### src/rtl/dm_arbiter.sv
// dm_arbiter: single-port data-memory arbiter/sequencer between the pipeline
// M stage and a secondary word-wide bus master (DMA/debug).
//
// One access is issued at a time to a fixed-latency DM. Writes complete in the
// issue cycle. Reads hold the arbiter busy until the data returns MEM_LAT
// cycles later. The pipeline normally wins arbitration, but after STARVE_MAX
// consecutive pipeline issues with a DMA request pending, the DMA is forced
// through.
//
// Ports:
//   i_clk, i_rst_n         clock, synchronous active-low reset
//   i_m*                   M-stage request (req, write, addr, wd, op width, load signed)
//   o_mstall/o_mdone/o_mrd M-stage stall, completion strobe, load data
//   i_d*                   DMA request (req, write, word addr, wd)
//   o_dgnt/o_dvalid/o_drd  DMA issue pulse, read-data pulse, read data
//   o_mem_*                DM issue strobe and access fields
//   i_mem_rd               DM read data, valid MEM_LAT cycles after read issue
module dm_arbiter #(
  parameter int unsigned MEM_LAT    = 2,  // 1..7
  parameter int unsigned STARVE_MAX = 4   // 1..7
) (
  input  logic        i_clk,
  input  logic        i_rst_n,
  // M stage
  input  logic        i_mreq,
  input  logic        i_mwrite,
  input  logic [31:0] i_maddr,
  input  logic [31:0] i_mwd,
  input  logic [1:0]  i_mop_width,
  input  logic        i_mload_signed,
  output logic        o_mstall,
  output logic        o_mdone,
  output logic [31:0] o_mrd,
  // DMA / debug master
  input  logic        i_dreq,
  input  logic        i_dwrite,
  input  logic [31:0] i_daddr,
  input  logic [31:0] i_dwd,
  output logic        o_dgnt,
  output logic        o_dvalid,
  output logic [31:0] o_drd,
  // Data memory
  output logic        o_mem_en,
  output logic        o_mem_write,
  output logic [31:0] o_mem_addr,
  output logic [31:0] o_mem_wd,
  output logic [1:0]  o_mem_op_width,
  output logic        o_mem_load_signed,
  input  logic [31:0] i_mem_rd
);

  typedef enum logic [0:0] {StIdle, StRdBusy} state_e;
  typedef enum logic [0:0] {OwnPipe, OwnDma} owner_e;

  localparam logic [2:0] LatCnt    = 3'(MEM_LAT);
  localparam logic [2:0] StarveCnt = 3'(STARVE_MAX);

  state_e     r_state;
  owner_e     r_owner;
  logic [2:0] r_cnt;
  logic [2:0] r_scnt;

  logic w_idle;
  logic w_dma_win;
  logic w_issue_pipe;
  logic w_issue_dma;
  logic w_complete;
  logic w_pipe_done;
  logic w_unused_daddr;

  // DMA accesses are word-wide; the low address bits carry no information.
  assign w_unused_daddr = ^i_daddr[1:0];

  assign w_idle       = (r_state == StIdle);
  assign w_dma_win    = i_dreq & (~i_mreq | (r_scnt == StarveCnt));
  assign w_issue_dma  = w_idle & w_dma_win;
  assign w_issue_pipe = w_idle & i_mreq & ~w_dma_win;
  assign w_complete   = (r_state == StRdBusy) && (r_cnt == LatCnt);
  // Pipeline finishes either on a store issue or on its own read completion.
  assign w_pipe_done  = (w_issue_pipe & i_mwrite) | (w_complete & (r_owner == OwnPipe));

  // Outputs are forced low while reset is asserted.
  always_comb begin
    o_mstall          = 1'b0;
    o_mdone           = 1'b0;
    o_mrd             = '0;
    o_dgnt            = 1'b0;
    o_dvalid          = 1'b0;
    o_drd             = '0;
    o_mem_en          = 1'b0;
    o_mem_write       = 1'b0;
    o_mem_addr        = '0;
    o_mem_wd          = '0;
    o_mem_op_width    = '0;
    o_mem_load_signed = 1'b0;
    if (i_rst_n) begin
      o_mdone  = w_pipe_done;
      o_mstall = i_mreq & ~w_pipe_done;
      o_dgnt   = w_issue_dma;
      o_dvalid = w_complete & (r_owner == OwnDma);
      if (w_complete && (r_owner == OwnPipe)) begin
        o_mrd = i_mem_rd;
      end
      if (w_complete && (r_owner == OwnDma)) begin
        o_drd = i_mem_rd;
      end
      if (w_issue_pipe) begin
        o_mem_en          = 1'b1;
        o_mem_write       = i_mwrite;
        o_mem_addr        = i_maddr;
        o_mem_wd          = i_mwd;
        o_mem_op_width    = i_mop_width;
        o_mem_load_signed = i_mload_signed;
      end else if (w_issue_dma) begin
        o_mem_en    = 1'b1;
        o_mem_write = i_dwrite;
        o_mem_addr  = {i_daddr[31:2], 2'b00};
        o_mem_wd    = i_dwd;
      end
    end
  end

  always_ff @(posedge i_clk) begin
    if (!i_rst_n) begin
      r_state <= StIdle;
      r_owner <= OwnPipe;
      r_cnt   <= '0;
      r_scnt  <= '0;
    end else begin
      unique case (r_state)
        StIdle: begin
          if (w_issue_pipe && !i_mwrite) begin
            r_state <= StRdBusy;
            r_owner <= OwnPipe;
            r_cnt   <= 3'd1;
          end else if (w_issue_dma && !i_dwrite) begin
            r_state <= StRdBusy;
            r_owner <= OwnDma;
            r_cnt   <= 3'd1;
          end
        end
        StRdBusy: begin
          if (w_complete) begin
            r_state <= StIdle;
            r_cnt   <= '0;
          end else begin
            r_cnt <= r_cnt + 3'd1;
          end
        end
        default: r_state <= StIdle;
      endcase

      // Count pipeline wins while the DMA waits; saturate at the forcing point.
      if (!i_dreq || w_issue_dma) begin
        r_scnt <= '0;
      end else if (w_issue_pipe && (r_scnt != StarveCnt)) begin
        r_scnt <= r_scnt + 3'd1;
      end
    end
  end

endmodule

### config.mk
export PLATFORM = ihp-sg13g2
export DESIGN_NAME = dm_arbiter
export DESIGN_NICKNAME = d
export VERILOG_FILES = /design/src/rtl/dm_arbiter.sv
export SDC_FILE = /design/constraint.sdc
export NUM_CORES = 1
export LEC_CHECK = 0
export BUFFER_PORTS_ARGS = -buffer_cell sg13g2_buf_2
export CORE_MARGIN = 22
export CORE_UTILIZATION = 35
export CTS_CLUSTER_SIZE = 8
export DETAILED_ROUTE_END_ITERATION = 8
export PLACE_DENSITY = 0.89
export SYNTH_ARGS = -nofsm -noshare
export SYNTH_HDL_FRONTEND = slang
export SYNTH_SLANG_ARGS = --single-unit
### constraint.sdc
create_clock -name i_clk -period 2.7 [get_ports i_clk]
set_input_delay 0.27 -clock i_clk [delete_from_list [all_inputs] [get_ports i_clk]]
set_output_delay 0.27 -clock i_clk [all_outputs]
set_load 0.05 [all_outputs]
Word level (Yosys, flattened, before mapping)
Index checks and enable logic that the tools add are counted.
Widths: inputs -> output; s select.
{"block": "op_classes", "n_addsub": 2, "n_eq_ne": 4, "mux": 34, "bitwise_logic": 16, "n_reduce_logical": 13}
{"cell": "$mux 32", "count": 10}
{"cell": "$mux 1", "count": 17}
{"cell": "$mux 3", "count": 3}
{"cell": "$and 1x1->1", "count": 8}
{"cell": "$add 3x1->3 const B", "count": 2}
{"cell": "$logic_and 1x1->1", "count": 6}
{"cell": "$not 1->1", "count": 6}
{"cell": "$pmux 3 s2", "count": 1}
{"cell": "$mux 2", "count": 2}
{"cell": "$eq 3x2->1 const B", "count": 1}
{"cell": "$eq 3x3->1 const B", "count": 1}
{"cell": "$logic_not 1->1", "count": 3}
{"cell": "$ne 3x1->1 const B", "count": 1}
{"cell": "$ne 3x3->1 const B", "count": 1}
{"cell": "$or 1x1->1", "count": 2}
{"cell": "$pmux 1 s2", "count": 1}
{"cell": "$reduce_and 2->1", "count": 1}
{"cell": "$reduce_bool 2->1", "count": 1}
{"cell": "$reduce_or 2->1", "count": 1}
{"cell": "$logic_or 1x1->1", "count": 1}
{"block": "totals", "ff_bits": 8, "input_bits": 169, "out_inout_bits": 137, "wordCells": 73}

Logic depth before layout (Yosys ltp)
Gate-level depths: netlist of run 1.
{"block": "logic_depth", "depth_word": 10, "mapped_depth": 8}

Worst setup path after synthesis of run 1
OpenSTA, ideal clock, no wires.
{"block": "synth_timing", "path_type": "input -> output", "start": "input port i_dreq", "end": "output port o_mstall", "t_arrival_ns": 1.281, "required_time_ns": 2.430, "setup_slack_ns": 1.149, "cell_stages": 6, "cell_sequence": "nor2b_1 > nand2_1 > and2_1 > buf_1 > buf_1 > a221oi_1"}
{"block": "synth_via", "elab_chain_cells": 8}
{"item": "from (decl)", "line": "35", "rtl": "input logic i_dreq,"}
{"item": "$and 1x1->1", "line": "75", "rtl": "assign w_dma_win = i_dreq & (~i_mreq | (r_scnt == StarveCnt));"}
{"item": "$not 1->1", "line": "77", "rtl": "assign w_issue_pipe = w_idle & i_mreq & ~w_dma_win;"}
{"item": "$and 1x1->1", "line": "77"}
{"item": "$and 1x1->1", "line": "80", "rtl": "assign w_pipe_done = (w_issue_pipe & i_mwrite) | (w_complete & (r_owner == OwnPipe));"}
{"item": "$or 1x1->1", "line": "80"}
{"item": "$not 1->1", "line": "98", "rtl": "o_mstall = i_mreq & ~w_pipe_done;"}
{"item": "$and 1x1->1", "line": "98"}
{"item": "$mux 1", "line": "96", "rtl": "if (i_rst_n) begin"}
{"item": "to (decl)", "line": "31", "rtl": "output logic o_mstall,"}
Every way passes these cells.

Worst setup path in the final report of run 1
{"block": "layout_timing", "start": "register r_state", "end": "output port o_drd[6]"}
{"block": "layout_via", "elab_chain_cells": 4}
{"item": "from (decl)", "line": "58", "rtl": "state_e r_state;"}
{"item": "from (signal assigned)", "line": "125", "rtl": "r_state <= StIdle;"}
{"item": "from (signal assigned)", "line": "133", "rtl": "r_state <= StRdBusy;"}
{"item": "from (signal assigned)", "line": "137", "rtl": "r_state <= StRdBusy;"}
{"item": "$logic_and 1x1->1", "line": "78", "rtl": "assign w_complete = (r_state == StRdBusy) && (r_cnt == LatCnt);"}
{"item": "$logic_and 1x1->1", "line": "104", "rtl": "if (w_complete && (r_owner == OwnDma)) begin"}
{"item": "$mux 32", "line": "104"}
{"item": "$mux 32", "line": "96"}
{"item": "to (decl)", "line": "41", "rtl": "output logic [31:0] o_drd,"}
Every way passes these cells.

==> results.py, run 1 <==
metrics = {
    "worst_hold_path": {
        "hp-start": "i_dreq",
        "hold_depth": 3,
        "hold_path_class": "primary input to flip-flop",
        "hold_end": "r_scnt[0]",
    },
    "sta": {
        "final.min_clock_period_ns": 1.99,
        "maxSlewViolCount": 0,
        "slew_headroom_pct": 86.1,
        "setup_slack_ns": 0.707,
        "skew_ns": 0.00104,
        "fin_crit_sh_pct": 73.8,
        "max_freq_mhz": 502,
        "setup_viol": 0,
        "drv_fanout": 0,
        "setup_tns_ns": 0,
        "rsz0062_at_grt": "false",
        "hold_viol": 0,
        "tightest_slew_ns": 0.350,
    },
    "job": {
        "maxCapViolations": 0,
    },
    "floorplanning": {
        "io_pins": 306,
        "die_width_um": 138,
        "fp.dieH_um": 138,
        "num_rows": 24,
        "die_area_mm2": 0.0189,
        "initial_core_util_pct": 36.3,
        "coreArea_mm2": 0.00845,
        "n_tap_cell": 0,
    },
    "clock_network": {
        "cts_sinks": 8,
        "clock_latency_ns": 0.16,
        "post_cts_resized": 0,
        "clk_pin_slew_ns": 0.04,
        "cts_hold_buf": 0,
        "cts_tree": "built",
        "root_buffer": "buf_4",
        "cts_max_level": 1,
        "cts_made_buffers": 3,
        "clock_path_buffers": 2,
        "cts_setup_buffers": 0,
    },
    "final_layout": {
        "finalNetCount": 787,
        "drive_gt1_share_pct": 50.2,
        "antenna_cells": 0,
        "syn_to_final_growth_pct": 91.3,
        "fin_area_mm2": 0.00587,
    },
    "synthesis": {
        "yosysWarnings": 1,
        "seq_area_frac_synth_pct": 12.8,
        "synth_cell_types": 24,
        "synth_xor_area_share_pct": 0.947,
        "synth_top_area_share_pct": 22.3,
        "post_synth_instance_area_mm2": 0.00307,
        "yosys.area_share.simple_pct": 45.9,
        "yosys.area.top_type": "a22oi_1",
        "syn_inst": 291,
        "synth_compound_area_share_pct": 27.6,
        "synth_comb_area_leader": "simple AND/OR/NAND/NOR gates",
        "synth-seq-cells": 8,
        "yosys-top-cells-area": "a22oi_1, and2_1, nor2_1",
        "yosys-mux-area-fraction_pct": 0,
        "syn_area_per_cell_um2": 10.5,
    },
    "pwr": {
        "combPwrFrac_pct": 58.9,
        "finalPower_mw": 0.578,
        "leakage_nw": 204,
        "power_frac_clock_pct": 11.8,
        "switchingPower_mw": 0.241,
        "p_sw_share_pct": 41.6,
        "pwr-share-seq_pct": 29.3,
        "power_density_mw_per_mm2": 98.6,
        "p_int_mw": 0.337,
        "ir_drop_mv": 1.38,
    },
    "global_route": {
        "track_usage_pct": 12.8,
        "globalRoute.totalOverflow": 0,
        "grt_pass1_wl_um": 25800,
        "metal3_usage_pct": 22.2,
        "grt_use_metal2_pct": 29.3,
        "grt_max_degree": 9,
        "globalRoutemetal4Util_pct": 0.342,
        "first_global_vias": 3024,
        "antenna_found_initial": 0,
        "top_usage_layer": "Metal2",
    },
    "worst_setup_path": {
        "r2r-start": "r_scnt[1]",
        "crit_family": "buffers and inverters",
        "crit_buf_inv": 4,
        "worst-setup-path-type": "flip-flop to output pin",
        "path_cells": "buf_1 -> nand3_1 -> nor4_2 -> buf_1 -> buf_1 -> and2_1 -> buf_2",
        "worstPathArrival_ns": 1.72,
        "critPathLaunchType": "flip-flop",
        "cp_slowest_cell": "nor4_2",
        "critPathCaptureType": "output pin",
        "r2r_cells": 6,
        "rrSetupSlack_ns": 1.51,
        "path_common_cell": "buf_1",
        "cpPeakStageDelay_ns": 0.32,
        "rr_endpoint": "r_owner",
        "crit_fanout": 8,
        "worst_ep_required_time_ns": 2.43,
    },
    "routing": {
        "routed_wl_um": 19000,
        "drt.antenna.violating_nets": 0,
        "dr_wl_metal4_um": 617,
        "vias": 3364,
        "drt-initial-drc-count": 242,
        "dr_wl_metal3_um": 9620,
        "wl_metal2_um": 8720,
        "drc_errors": 0,
        "post_drt_via_cell_ratio": 5.46,
        "wl_per_cell_um": 30.8,
        "dr.pass1.iters": 4,
    },
    "place": {
        "dp_hpwl_um": 17300,
        "gp_congestion": 0.740,
        "placed_area_mm2": 0.00582,
        "place_worst_setup_slack_ns": 0.864,
        "port_buffers": 303,
    },
    "outcome": {
        "status": "complete, no violations",
    },
}
==> cell usage after synthesis <==
cell type and n:
nor3_1 2, buf_2 9, inv_1 5, nand2_1 6, nand3_1 3, buf_1 14
a21oi_1 4, or2_1 1, inv_2 1, tiehi 1, nor4_2 2, a21o_1 3
nand2b_1 4, dfrbpq_1 8, a221oi_1 3, and3_1 1, nor2_1 67, buf_8 7
o21ai_1 5, and2_1 74, nand3b_1 1, a22oi_1 63, xor2_1 2, nor2b_1 5
==> final cells by class <==
cell class	count	area, um2
Inverter	6	34.5
Multi-Input combinational cell	246	2280
Fill cell	468	2580
Timing Repair Buffer	345	3050
Tie cell	8	58.1
Clock buffer	3	43.5
Sequential cell	8	392
==> flip-flops by register name (all words and copies together), names as in the netlist <==
| name | flops |
|---|---|
| r_owner | 1 |
| r_state | 1 |
| r_cnt | 3 |
| r_scnt | 3 |
==> power by group through the flow <==
stage / Combinational [mW] / Sequential [mW] / Clock, mW
finish: 0.341 / 0.170 / 0.0682
global route: 0.360 / 0.170 / 0.0744
CTS: 0.338 / 0.170 / 0.0701
detailed placement: 0.337 / 0.171 / 0
global placement: 0.329 / 0.171 / 0
floorplan: 0.188 / 0.170 / 0
==> tightest hold or removal path: stages <==
cell	delay [ns]
buf_2	0.07
nand2_1	0.07
a21oi_1	0.04
==> logic make-up after synthesis <==
| logic type | Yosys count |
|---|---|
| DFF | 8 |
| AOI/OAI and AO/OA | 78 |
| buffers and inverters | 36 |
| xor gates and xnor gates | 2 |
| and+or+nand+nor | 166 |
| other | 1 |
==> stage by stage <==
stage          util, %  hold WS (ns)  std cells
5_1_grt           69.4         0.325        616
3_3_place_gp      68.9         0.329        613
2_1_floorplan        -         0.304        298
3_5_place_dp      68.9         0.335        613
6_report          69.4         0.315        616
4_1_cts           69.4         0.314        616
==> placed cells by master, fill, tap and decap left out, drive strengths merged, types with 2 or more instances in the layout <==
cell type	synthesis	layout
nor4	2	2
a22oi	63	63
o21ai	5	5
a21oi	4	4
xor2	2	2
a221oi	3	3
nand2	6	6
dfrbpq	8	8
nor2	67	67
nand3	3	3
buf	30	348
a21o	3	3
inv	6	6
nor3	2	2
nand2b	4	4
nor2b	5	5
and2	74	74
tiehi	1	8
==> how the worst max path moves through the flow <==
stage | start | to | cells after the start
floorplan | i_dreq | o_mstall | 6
global placement | i_mreq | o_mem_wd[19] | 9
detailed placement | i_mreq | o_mem_wd[20] | 9
CTS | r_state | o_drd[6] | 7
global route | r_scnt[1] | o_mem_addr[10] | 9
finish | r_state | o_drd[6] | 7
==> layer usage <==
layer | vias to the layer above | part of all wire, %
Metal1 | 1649 | -
Metal2 | 1574 | 46
Metal4 | 2 | 3.3
Metal3 | 139 | 51
Metal5 | - | 0.0053
Power figures use the tool's default switching activity.
==> run 2: changes to the inputs <==
Settings changed: CORE_UTILIZATION 35 to 29, PLACE_DENSITY 0.89 to 0.79.
Clock period 2.7 ns to 1.7 ns, I/O delays scaled along.
==> results.py, run 2 (synthesized netlist as in run 1, its figures left out) <==
metrics = {
    "outcome": {
        "status": "complete, no violations",
    },
    "sta": {
        "setup_slack_ns": 0.113,
        "drv_fanout": 0,
        "final.min_clock_period_ns": 1.59,
        "maxSlewViolCount": 0,
        "skew_ns": 0.000847,
        "slew_headroom_pct": 91.1,
        "fin_crit_sh_pct": 93.3,
        "tightest_slew_ns": 0.222,
        "hold_ws_ns": 0.215,
        "max_freq_mhz": 630,
        "hold_viol": 0,
        "setup_tns_ns": 0,
        "rsz0062_at_grt": "false",
        "setup_viol": 0,
    },
    "routing": {
        "routed_wl_um": 18500,
        "post_drt_via_cell_ratio": 5.21,
        "vias": 3265,
        "wl_per_cell_um": 29.5,
        "drt-initial-drc-count": 177,
        "drc_errors": 0,
        "dr.pass1.iters": 4,
        "drt.antenna.violating_nets": 0,
    },
    "place": {
        "dp_hpwl_um": 16800,
        "placed_area_mm2": 0.00587,
        "dp.cells": 618,
        "port_buffers": 303,
        "place_worst_setup_slack_ns": 0.154,
        "gp_congestion": 0.698,
    },
    "job": {
        "maxCapViolations": 0,
    },
    "final_layout": {
        "fill_cells": 642,
        "antenna_cells": 0,
        "finalNetCount": 798,
        "final_cell_mix": "buf_2, and2_1, nor2_1, a22oi_1, buf_1",
        "final_common_cell": "buf_2",
        "drive_gt1_share_pct": 51.5,
        "top_regs": "r_cnt x3, r_scnt x3",
        "fin_area_mm2": 0.00601,
        "postLayoutCoreUtil_pct": 57.4,
        "syn_to_final_growth_pct": 96.2,
        "final_cells": 627,
    },
    "global_route": {
        "track_usage_pct": 11.0,
        "first_global_vias": 3106,
        "antenna_found_initial": 0,
        "grt_pass1_wl_um": 25300,
        "globalRoute.totalOverflow": 0,
        "grt_max_degree": 9,
    },
    "worst_setup_path": {
        "path_cells": "nand3_1 -> nor4_2 -> buf_2 -> buf_1 -> and2_1 -> buf_2",
        "cpPeakStageDelay_ns": 0.24,
        "critPathLaunchType": "flip-flop",
        "path_common_cell": "buf_2",
        "critPathCaptureType": "output pin",
        "worstPathArrival_ns": 1.42,
        "worst_ep_required_time_ns": 1.53,
        "worst-setup-path-type": "flip-flop to output pin",
        "cp_slowest_cell": "dfrbpq_1",
        "crit_fanout": 8,
    },
    "clock_network": {
        "cts_tree": "built",
        "clock_latency_ns": 0.16,
        "root_buffer": "buf_4",
        "clock_path_buffers": 2,
        "clk_pin_slew_ns": 0.04,
        "cts_made_buffers": 3,
        "cts_max_level": 1,
        "cts_sinks": 8,
    },
    "pwr": {
        "ir_drop_mv": 2.77,
        "leakage_nw": 320,
        "power_density_mw_per_mm2": 155,
        "finalPower_mw": 0.932,
    },
    "floorplanning": {
        "initial_core_util_pct": 29.2,
        "num_rows": 27,
        "die_width_um": 147,
        "n_tap_cell": 0,
        "die_area_mm2": 0.0216,
        "io_pins": 306,
        "coreArea_mm2": 0.0105,
        "fp.dieH_um": 147,
    },
    "worst_hold_path": {
        "hold_path_class": "primary input to flip-flop",
    },
}
-- run 2: cell types whose count changed in the layout (fill, tap and decap cells not counted), sizes merged --
cell,previous run,this run
buf,348,359
-- run 2: layer usage --
metal   vias to the layer above  global-route usage, %  part of all wire, %  wire length, um
Metal1                     1673                      -                    -                -
Metal2                     1499                   25.5                   47             8620
Metal3                       93                   19.1                   50             9320
Metal4                        0                      0                  3.1              580
Metal5                        -                      0                    0                0
-- run 2: worst max-delay path: cells and delay by family (launching register included) --
kind          cells  cell delay (ns)
buf+inv           3             0.46
simple gates      3             0.56
flops             1             0.24
-- run 2: what timing repair did --
| item | CTS | global route |
|---|---|---|
| hold buffers | 0 | 0 |
| setup buffers | 0 | 6 |
| cloned | 0 | 0 |
| pin swaps | 0 | 4 |
| setup endpoints to repair | 8 | 94 |
| resized for setup | 1 | 15 |
-- run 2: area by class of cell --
cell class                 count  area, um2  area share, %
sequential                     8        392           6.52
tie                            8       58.1          0.965
inverter                       6       34.5          0.573
multi-input combinational    246       2290           38.1
clock buffer                   3       43.5          0.724
timing repair buffer         356       3200           53.1
-- run 2: worst paths after layout --
check / startpoint / to / slack (ns) / cells past startpoint
max: r_state / o_drd[31] / 0.11 / 6
min: i_dreq / r_scnt[0] / 0.22 / 3
max reg2reg: r_scnt[1] / r_owner / 0.59 / 6
min reg2reg: r_cnt[0] / r_cnt[0] / 0.34 / 2
-- run 2: power by group --
group | internal (mW) | switching [mW]
Combinational | 0.219 | 0.335
Clock | 0.0645 | 0.0436
Sequential | 0.264 | 0.00563
Total | 0.547 | 0.385
==> run 3: changes to the inputs <==
Settings changed: REMOVE_ABC_BUFFERS from default to 1, SETUP_SLACK_MARGIN from default to 0.5.
==> results.py, run 3 (synthesized netlist as in run 1, its figures left out) <==
metrics = {
    "final_layout": {
        "syn_to_final_growth_pct": 222,
        "fin_area_mm2": 0.00987,
        "final_cells": 686,
        "drive_gt1_share_pct": 68.4,
        "top_regs": "r_cnt x3, r_scnt x3",
        "antenna_cells": 0,
        "finalNetCount": 857,
        "final_common_cell": "buf_2",
        "final_cell_mix": "buf_2, buf_8, nor2_2, a22oi_1, buf_1",
    },
    "routing": {
        "post_drt_via_cell_ratio": 6.40,
        "drt-initial-drc-count": 551,
        "vias": 4388,
        "drc_errors": 0,
        "dr.pass1.iters": 4,
        "drt.antenna.violating_nets": 0,
        "routed_wl_um": 29300,
        "wl_per_cell_um": 42.7,
    },
    "sta": {
        "maxSlewViolCount": 0,
        "rsz0062_at_grt": "true",
        "slew_headroom_pct": 90.5,
        "hold_viol": 0,
        "final.min_clock_period_ns": 1.68,
        "fin_crit_sh_pct": 99.1,
        "setup_viol": 0,
        "drv_fanout": 0,
        "setup_tns_ns": 0,
        "max_freq_mhz": 594,
        "skew_ns": 0.00447,
        "tightest_slew_ns": 0.237,
    },
    "clock_network": {
        "cts_made_buffers": 3,
        "clock_latency_ns": 0.17,
        "cts_sinks": 8,
        "cts_hold_buf": 0,
        "cts_max_level": 1,
        "cts_tree": "built",
        "clock_path_buffers": 2,
        "root_buffer": "buf_4",
        "clk_pin_slew_ns": 0.04,
    },
    "floorplanning": {
        "fp.dieH_um": 147,
        "io_pins": 306,
        "die_width_um": 147,
        "num_rows": 27,
        "die_area_mm2": 0.0216,
        "coreArea_mm2": 0.0105,
        "initial_core_util_pct": 29.2,
        "n_tap_cell": 0,
    },
    "global_route": {
        "globalRoute.totalOverflow": 0,
        "grt_max_degree": 9,
        "track_usage_pct": 15.3,
        "grt_pass1_wl_um": 35000,
        "first_global_vias": 3882,
        "antenna_found_initial": 0,
    },
    "worst_setup_path": {
        "path_cells": "nand2b_1 -> buf_1 -> buf_1 -> buf_1 -> buf_1 -> buf_1 -> buf_1 -> buf_1 -> buf_1 -> buf_1 -> buf_1 -> buf_1 -> buf_1 -> buf_1 -> buf_1 -> buf_1 -> nand3b_1 -> a21oi_1",
        "cp_slowest_cell": "dfrbpq_2",
        "crit_fanout": 2,
        "cpPeakStageDelay_ns": 0.19,
        "startpoint": "r_scnt[1]",
        "worst_ep_required_time_ns": 1.74,
        "r2r-start": "r_scnt[1]",
        "crit_family": "buffers and inverters",
        "path_common_cell": "buf_1",
        "crit_buf_inv": 15,
        "worst-setup-path-type": "flip-flop to flip-flop",
        "critPathLaunchType": "flip-flop",
        "worstPathArrival_ns": 1.72,
        "critPathCaptureType": "flip-flop",
    },
    "worst_hold_path": {
        "hp-start": "i_rst_n",
        "hold_path_class": "primary input to flip-flop",
    },
    "place": {
        "dp_hpwl_um": 16800,
        "placed_area_mm2": 0.00588,
        "gp_congestion": 0.695,
        "port_buffers": 303,
        "dp.cells": 616,
    },
    "pwr": {
        "ir_drop_mv": 1.55,
        "leakage_nw": 247,
        "finalPower_mw": 1.30,
        "power_density_mw_per_mm2": 132,
    },
    "outcome": {
        "status": "complete, no violations",
    },
    "job": {
        "maxCapViolations": 0,
    },
}
## run 3: changes by cell type in the layout (fill, tap and decap cells not counted), moves of 2 or more
cell / before / now
and2_1: 72 / 48
and2_2: 2 / 26
buf_1: 42 / 49
buf_16: 0 / 18
buf_2: 308 / 178
buf_8: 1 / 166
dfrbpq_1: 8 / 3
dfrbpq_2: 0 / 5
nor2_1: 66 / 3
nor2_2: 1 / 64
nor2b_1: 5 / 3
nor2b_2: 0 / 2
## run 3: what timing repair did
item	4_1_cts	5_1_grt
endpoints found under the hold margin	0	0
pin swaps	119	45
setup buffers	50	17
gates resized for setup	386	109
setup endpoints to repair	137	141
## run 3: per-layer routing
layer	up-vias	part of all wire, %	wire [um]	GRT usage [%]
Metal1	1790	-	-	-
Metal2	2169	44	13000	37.4
Metal3	421	46	13400	24.6
Metal4	8	9.8	2870	0.932
Metal5	-	0.19	56	0
## run 3: layout make-up
cell class	instances	area, um2
repair buffers	415	6760
inverters	6	38.1
flip-flops and latches	8	401
clock buffers	3	43.5
multi-input cells	246	2570
tie cells	8	58.1
fillers	194	611
## run 3: metrics by stage
step	utilization [%]	hold slack, ns	setup WS (ns)
5_1_grt	94.2	0.240	-0.0682
6_report	94.2	0.232	0.0155
2_1_floorplan	-	0.257	-0.601
3_5_place_dp	56.0	0.342	0.170
3_3_place_gp	56.0	0.328	0.218
4_1_cts	84.2	0.219	0.282
## run 3: power breakdown
part / internal (mW) / total, mW / switching, mW
clock: 0.0648 / 0.117 / 0.0524
combinational: 0.454 / 0.913 / 0.458
sequential: 0.265 / 0.271 / 0.00544
## run 3: worst register-to-register path, delay by kind of cell (launching register included)
| family | cells | stage delay [ns] |
|---|---|---|
| AOI/OAI and AO/OA | 1 | 0.08 |
| buffers and inverters | 15 | 1.10 |
| DFF | 1 | 0.19 |
| and+or+nand+nor | 2 | 0.17 |
## run 3: path summary, 6_finish.rpt
path / to / slack, ns / depth (start not counted)
hold reg to reg: r_scnt[0] / 0.40 / 2
hold / removal: r_cnt[1] / 0.23 / 2
setup reg to reg: r_scnt[0] / 0.02 / 18
setup / recovery: r_scnt[0] / 0.02 / 18
